**config.mk**
```make
export PLATFORM = ihp-sg13g2
export DESIGN_NAME = alu_operand_sequencer
export DESIGN_NICKNAME = d
export VERILOG_FILES = /design/src/rtl/norz_alu_pkg.sv /design/src/rtl/alu_pair_select_decode.sv /design/src/rtl/alu_operand_sequencer.sv
export SDC_FILE = /design/constraint.sdc
export NUM_CORES = 1
export LEC_CHECK = 0
export BUFFER_PORTS_ARGS = -buffer_cell sg13g2_buf_2
export CORE_UTILIZATION = 50
export DETAILED_ROUTE_END_ITERATION = 10
export PLACE_DENSITY = 0.77
export SYNTH_ARGS = -nofsm -noshare
export SYNTH_HDL_FRONTEND = slang
export SYNTH_SLANG_ARGS = --single-unit
```
**constraint.sdc**
```tcl
create_clock -name CLK -period 1.1 [get_ports CLK]
set_clock_uncertainty 0.05 [all_clocks]
set_input_delay 0.11 -clock CLK [delete_from_list [all_inputs] [get_ports CLK]]
set_output_delay 0.11 -clock CLK [all_outputs]
set_load 0.01 [all_outputs]
```
**src/rtl/norz_alu_pkg.sv**
```systemverilog
// Shared types for the register-pair ALU operand sequencer.
// Pair and mode codes match the request field encodings. The request struct
// is what the sequencer latches on a handshake. The helpers decide when a
// bus really carries an operand and when a request runs as two byte steps.
package norz_alu_pkg;

   localparam int STEP_CNT_W = 4;

   typedef enum logic [1:0] {
      PAIR_NONE = 2'd0,
      PAIR_BC   = 2'd1,
      PAIR_DE   = 2'd2,
      PAIR_HL   = 2'd3
   } pair_t;

   typedef enum logic [1:0] {
      MODE_NONE  = 2'd0,
      MODE_UPPER = 2'd1,
      MODE_LOWER = 2'd2,
      MODE_PAIR  = 2'd3
   } mode_t;

   typedef enum logic [1:0] {
      ST_IDLE   = 2'd0,
      ST_STEP_A = 2'd1,
      ST_STEP_B = 2'd2
   } state_t;

   // Phase the bus decoders see:
   //   PH_FULL - an unsplit step.
   //   PH_LOW  - the low-byte half of a split op.
   //   PH_HIGH - the high-byte half of a split op.
   typedef enum logic [1:0] {
      PH_IDLE = 2'd0,
      PH_FULL = 2'd1,
      PH_LOW  = 2'd2,
      PH_HIGH = 2'd3
   } phase_t;

   typedef struct packed {
      pair_t hi_pair;
      mode_t hi_mode;
      pair_t lo_pair;
      mode_t lo_mode;
      logic  split;
      logic  carry_in;
   } op_req_t;

   // A bus with no source pair carries nothing, whatever its mode says.
   function automatic mode_t eff_mode(input pair_t p, input mode_t m);
      return (p == PAIR_NONE) ? MODE_NONE : m;
   endfunction

   function automatic logic has_pair_mode(input op_req_t r);
      return (eff_mode(r.hi_pair, r.hi_mode) == MODE_PAIR) ||
             (eff_mode(r.lo_pair, r.lo_mode) == MODE_PAIR);
   endfunction

   function automatic logic split_active(input op_req_t r);
      return r.split && has_pair_mode(r);
   endfunction

endpackage

```
**src/rtl/alu_pair_select_decode.sv**
```systemverilog
// Combinational select decode for one ALU input bus (High or Low).
// Ports:
//   pair      - source pair (none/BC/DE/HL)
//   mode      - requested mode (none/upper/lower/pair)
//   phase     - which step is being decoded (idle/full/low/high)
//   not_sel_u - [HL,DE,BC] active-low upper-register selects
//   sel_l     - [HL,DE,BC] active-high lower-register selects
//   sel_p     - [HL,DE,BC] active-high full-pair selects
// Only the addressed pair can ever be active. This guarantees that no two
// pairs drive the same bus.
module alu_pair_select_decode
   import norz_alu_pkg::*;
(
   input  pair_t      pair,
   input  mode_t      mode,
   input  phase_t     phase,
   output logic [2:0] not_sel_u,
   output logic [2:0] sel_l,
   output logic [2:0] sel_p
);

   logic [2:0] onehot;
   logic       drv_u, drv_l, drv_p;

   always_comb begin
      case (pair)
         PAIR_BC: onehot = 3'b001;
         PAIR_DE: onehot = 3'b010;
         PAIR_HL: onehot = 3'b100;
         default: onehot = 3'b000;
      endcase

      drv_u = 1'b0;
      drv_l = 1'b0;
      drv_p = 1'b0;
      case (phase)
         PH_FULL: begin
            drv_u = (mode == MODE_UPPER) || (mode == MODE_PAIR);
            drv_l = (mode == MODE_LOWER) || (mode == MODE_PAIR);
            drv_p = (mode == MODE_PAIR);
         end
         // Low half of a split: the pair operand contributes only its lower byte.
         PH_LOW: begin
            drv_u = (mode == MODE_UPPER);
            drv_l = (mode == MODE_LOWER) || (mode == MODE_PAIR);
         end
         // High half: only pair operands take part, via their upper byte.
         PH_HIGH: drv_u = (mode == MODE_PAIR);
         default: ;
      endcase

      not_sel_u = ~(onehot & {3{drv_u}});
      sel_l     = onehot & {3{drv_l}};
      sel_p     = onehot & {3{drv_p}};
   end

endmodule

```
**src/rtl/alu_operand_sequencer.sv**
```systemverilog
// Sequences the BC/DE/HL ALU input-mux selects for one operand request at a time.
// Ports:
//   CLK, RESET                - clock; synchronous active-high reset
//   req_valid/req_ready       - request handshake; ready only while idle
//   req_hi_*/req_lo_*         - pair and mode for the High and Low buses
//   req_split, req_carry_in   - byte-split 16-bit op; carry into the first step
//   alu_carry_out             - ALU carry, taken at the end of the low step
//   alu_carry_in              - carry presented during the current step
//   notSel_U_*/Sel_L_*/Sel_P_* - registered per-pair selects for each bus
//   wb_lo, wb_hi              - write-back strobes in a step's final cycle
//   busy                      - not idle
// The selects are decoded from next-state values and then registered.
// Because of this they change only on the edges that enter or leave a step.
module alu_operand_sequencer
   import norz_alu_pkg::*;
#(
   parameter int STEP_CYCLES = 4
) (
   input  logic       CLK,
   input  logic       RESET,
   input  logic       req_valid,
   output logic       req_ready,
   input  logic [1:0] req_hi_pair,
   input  logic [1:0] req_hi_mode,
   input  logic [1:0] req_lo_pair,
   input  logic [1:0] req_lo_mode,
   input  logic       req_split,
   input  logic       req_carry_in,
   input  logic       alu_carry_out,
   output logic       alu_carry_in,
   output logic [2:0] notSel_U_hi,
   output logic [2:0] Sel_L_hi,
   output logic [2:0] Sel_P_hi,
   output logic [2:0] notSel_U_lo,
   output logic [2:0] Sel_L_lo,
   output logic [2:0] Sel_P_lo,
   output logic       wb_lo,
   output logic       wb_hi,
   output logic       busy
);

   localparam logic [STEP_CNT_W-1:0] CNT_LOAD = STEP_CNT_W'(STEP_CYCLES - 1);

   state_t                state_q, state_d;
   logic [STEP_CNT_W-1:0] cnt_q, cnt_d;
   op_req_t               req_q, req_d, req_in;
   logic                  carry_hold_q, carry_hold_d;
   phase_t                phase_d;
   logic                  last_cycle, split_q;
   logic [2:0]            nsu_hi_d, sl_hi_d, sp_hi_d, nsu_lo_d, sl_lo_d, sp_lo_d;

   assign last_cycle = (cnt_q == '0);
   assign split_q    = split_active(req_q);

   always_comb begin
      req_in.hi_pair  = pair_t'(req_hi_pair);
      req_in.hi_mode  = mode_t'(req_hi_mode);
      req_in.lo_pair  = pair_t'(req_lo_pair);
      req_in.lo_mode  = mode_t'(req_lo_mode);
      req_in.split    = req_split;
      req_in.carry_in = req_carry_in;
   end

   always_comb begin
      state_d      = state_q;
      cnt_d        = cnt_q;
      req_d        = req_q;
      carry_hold_d = carry_hold_q;
      case (state_q)
         ST_IDLE: begin
            if (req_valid) begin
               req_d   = req_in;
               cnt_d   = CNT_LOAD;
               state_d = ST_STEP_A;
            end
         end
         ST_STEP_A: begin
            if (!last_cycle) begin
               cnt_d = cnt_q - STEP_CNT_W'(1);
            end else if (split_q) begin
               carry_hold_d = alu_carry_out;
               cnt_d        = CNT_LOAD;
               state_d      = ST_STEP_B;
            end else begin
               state_d = ST_IDLE;
            end
         end
         ST_STEP_B: begin
            if (!last_cycle) cnt_d = cnt_q - STEP_CNT_W'(1);
            else             state_d = ST_IDLE;
         end
         default: state_d = ST_IDLE;
      endcase

      case (state_d)
         ST_STEP_A: phase_d = split_active(req_d) ? PH_LOW : PH_FULL;
         ST_STEP_B: phase_d = PH_HIGH;
         default:   phase_d = PH_IDLE;
      endcase
   end

   alu_pair_select_decode u_dec_hi (
      .pair      (req_d.hi_pair),
      .mode      (req_d.hi_mode),
      .phase     (phase_d),
      .not_sel_u (nsu_hi_d),
      .sel_l     (sl_hi_d),
      .sel_p     (sp_hi_d)
   );

   alu_pair_select_decode u_dec_lo (
      .pair      (req_d.lo_pair),
      .mode      (req_d.lo_mode),
      .phase     (phase_d),
      .not_sel_u (nsu_lo_d),
      .sel_l     (sl_lo_d),
      .sel_p     (sp_lo_d)
   );

   always_ff @(posedge CLK) begin
      if (RESET) begin
         state_q      <= ST_IDLE;
         cnt_q        <= '0;
         req_q        <= '0;
         carry_hold_q <= 1'b0;
         notSel_U_hi  <= 3'b111;
         Sel_L_hi     <= 3'b000;
         Sel_P_hi     <= 3'b000;
         notSel_U_lo  <= 3'b111;
         Sel_L_lo     <= 3'b000;
         Sel_P_lo     <= 3'b000;
      end else begin
         state_q      <= state_d;
         cnt_q        <= cnt_d;
         req_q        <= req_d;
         carry_hold_q <= carry_hold_d;
         notSel_U_hi  <= nsu_hi_d;
         Sel_L_hi     <= sl_hi_d;
         Sel_P_hi     <= sp_hi_d;
         notSel_U_lo  <= nsu_lo_d;
         Sel_L_lo     <= sl_lo_d;
         Sel_P_lo     <= sp_lo_d;
      end
   end

   assign req_ready    = (state_q == ST_IDLE);
   assign busy         = (state_q != ST_IDLE);
   assign alu_carry_in = (state_q == ST_STEP_A) ? req_q.carry_in :
                         (state_q == ST_STEP_B) ? carry_hold_q : 1'b0;
   assign wb_lo        = (state_q == ST_STEP_A) && last_cycle;
   // An unsplit pair op writes both bytes at once. A split op writes the high byte after step B.
   assign wb_hi        = last_cycle &&
                         (((state_q == ST_STEP_A) && !split_q && has_pair_mode(req_q)) ||
                          (state_q == ST_STEP_B));

endmodule

```
==> reports/results.txt <==
DR WL/cell: 20.23 um
Final nets: 339
Root buf cell: buf_4
Yosys cell types: 32
Flop pwr share: 64.7%
Post-DP HPWL: 5.001 mm
Max Slew Vio Count: 0
Sw Pwr: 490.5 uW
Die area: 13,400 um2
Top FF cell, synth: dfrbpq_1
CTS tree: built
Outcome: finished with violations
Simple-gate share of the synthesized area: 26.66%
Worst VDD drop: 0.01406 V
Filler cells: 277
RSZ-0062 raised after global routing: yes
I/O Pins: 37
Compound-Gate Fraction of Synth Area: 13.40%
Clock tree buffer depth: 2
Global placement routability congestion: 0.4994
Area delta synth->final: 39.18%
Antenna Nets Post-Route: 0
Number of diodes: 0
CP required: 1.14 ns
Peak per-stage delay on the critical path: 0.20 ns
Die width: 115.8 um
Cts bufs inserted: 9
Initial antenna violation count: 0
Crit-path most repeated cell: o21ai_1
Fraction of layout cells with a size suffix above 1: 27.13%
Register area share after synthesis: 52.59%
Worst-path clk slew: 0.04 ns
Total gr overflow: 0
Yosys top cell by area: dfrbpq_1
Metal4 Usage GRT: 0%
Port Buf Inserts: 36
Yosys reg bits: 35
Share of the synthesized area in the top cell type: 52.59%
GRT Total Usage: 6.847%
Global-route wire length before repair: 10.18 mm
Dominant cells by area after synthesis: dfrbpq_1 53%, a21oi_1 5.8%, o21ai_1 4.5%, nand2_1 3.6%, and3_1 3.5%
Fmax: 824.7 MHz
1st-iter DRT viols: 102
Largest family of logic cells by synthesized area: simple AND/OR/NAND/NOR gates
Mapped Cells: 189
PwrDens: 598.7 nW/um2
Final setup fails: 22
Routed WL: 6.636 mm
Pre-antenna DRT Iters: 4
CP endpoint kind: flop
Tcrit/Tclk final: 110.2%
Core area: 6060 um2
Worst slack, placed: -0.09796 ns
Pint: 2.226 mW
Violated checks: negative setup slack
MaxCap Viol Count: 0
Mux cell area share after synthesis: 3.451%
Std-Cell Rows: 20
Placed Cells: 299
Logic pwr share: 13.2%
Chip height: 115.8 um
Hold/Removal Path Class: in -> reg
Syn avg cell area: 17.25 um2
Clock latency on the worst-skew pair: 0.22 ns
Xor/xnor cell area share of the yosys netlist: 0%
Minimum clock period after layout: 1.213 ns
Worst slew pin tran: 0.1981 ns
Crit path DAT: 1.25 ns
Slowest-stage cell, CP: dfrbpq_1
Final worst slack: -0.1125 ns
Clock Sinks: 35
Crit-path max FO: 5
Vias in the first global route: 1,732
Metal2 usage: 17.79%
Yosys warnings: 1
Remaining DRCs: 0
Post-DR vias/cell: 5.216
Final std cells w/o fill: 328
Synthesized area: 3260 um2
Rel. slew slack: 92.10%
Clock Power Share: 22.1%
Tapcells inserted: 0
H-Tree Depth: 3
Via Count: 1,711
Commonest non-fill, non-tap cells in the layout: 47 x buf_2, 44 x buf_1, 35 x tiehi, 30 x dfrbpq_1, 16 x o21ai_1
CP cell instances: or2_2, buf_1, o21ai_1, nor2_2, o21ai_1, a22oi_1
Busiest grt layer: Metal2
Final Hold Viols: 0
Max-fanout violation count: 0
Leak Pwr: 122.2 nW
Switching power share of the total: 18.05%
Largest net degree at the start of global routing: 9
Metal3 Use GR: 10.54%
Starting Density: 53.80%
Type of origin of the critical path: flop
Critical path class: reg -> reg
Commonest non-fill, non-tap cell in the layout: buf_2
## Yosys cell counts (all sizes together), types with 2 or more instances
cell type	instances
mux2	6
and3	9
or2	4
nand3	6
or3	2
nand4	4
buf	5
a22oi	8
and2	12
nand2b	3
or4	2
o21ai	16
nand2	16
nor3	2
a21oi	21
nor2	6
nor2b	12
dfrbpq	35
inv	9
nand3b	2
and4	6
## worst max-delay path, delay by kind of cell, from the launching register on
kind,cells,cell delay [ns]
AO/OA/AOI/OAI,3,0.47
buffers and inverters,1,0.08
flip-flops,1,0.20
AND/OR/NAND/NOR,2,0.28
## power groups by stage
stage	clock (mW)	sequential, mW	combinational [mW]
floorplan	0	1.77	0.181
global placement	0	1.77	0.292
detailed placement	0	1.77	0.298
CTS	0.622	1.75	0.315
global route	0.675	1.76	0.393
finish	0.600	1.76	0.358
## flip-flops by register name, summed over array words and instances (netlist names)
signal	flops
carry_hold_q	1
Sel_P_hi	3
req_q	10
state_q	2
Sel_L_lo	3
notSel_U_hi	3
Sel_P_lo	3
Sel_L_hi	3
notSel_U_lo	3
cnt_q	4
## through the flow
stage / power (mW) / utilization [%] / cell area, um2 / hold slack [ns] / TNS, ns
6_report: 2.717 / 74.88 / 4538 / 0.01748 / -1.440
5_1_grt: 2.827 / 74.88 / 4538 / 0.002796 / -3.156
4_1_cts: 2.692 / 72.60 / 4400 / 0.01287 / -0.8241
3_5_place_dp: 2.072 / 68.05 / 4124 / 0.2504 / -1.149
3_3_place_gp: 2.064 / 68.05 / 4124 / 0.2342 / -0.6030
2_1_floorplan: 1.956 / - / 3520 / 0.1620 / -0.4665
## layer usage
metal,share of wire [%],routed length (um)
Metal2,53,3541
Metal3,43,2828
Metal4,4.0,267
Metal5,0,0
## logic make-up after synthesis
group | after synthesis
AND/OR/NAND/NOR | 87
AO/OA/AOI/OAI | 46
flip-flops | 35
buffers and inverters | 14
multiplexers | 6
other | 1
## layout make-up
| cell class | instances | area (um2) | share of cell area [%] |
|---|---|---|---|
| clock buffer | 9 | 130.6 | 2.879 |
| inverter | 9 | 56.25 | 1.240 |
| sequential | 35 | 1724 | 37.98 |
| clock inverter | 5 | 27.22 | 0.5998 |
| tie | 35 | 254.0 | 5.598 |
| timing repair buffer | 96 | 863.7 | 19.03 |
| multi-input combinational | 139 | 1482 | 32.67 |
## repair_timing
item                                    4_1_cts  5_1_grt
pin swaps                                    11       12
gates resized for setup                       5       26
hold buffers                                  0        0
setup buffers                                12        5
endpoints found under the setup margin       24       29
## path summary, 6_finish.rpt
path / startpoint / to / slack [ns] / cells after the start
setup / recovery: state_q[0] / notSel_U_lo[0] / -0.11 / 6
hold reg to reg: req_q[0] / req_q[0] / 0.26 / 2
hold / removal: RESET / req_q[3] / 0.02 / 2
setup reg to reg: state_q[0] / notSel_U_lo[0] / -0.11 / 6
Power figures use the tool's default switching activity.
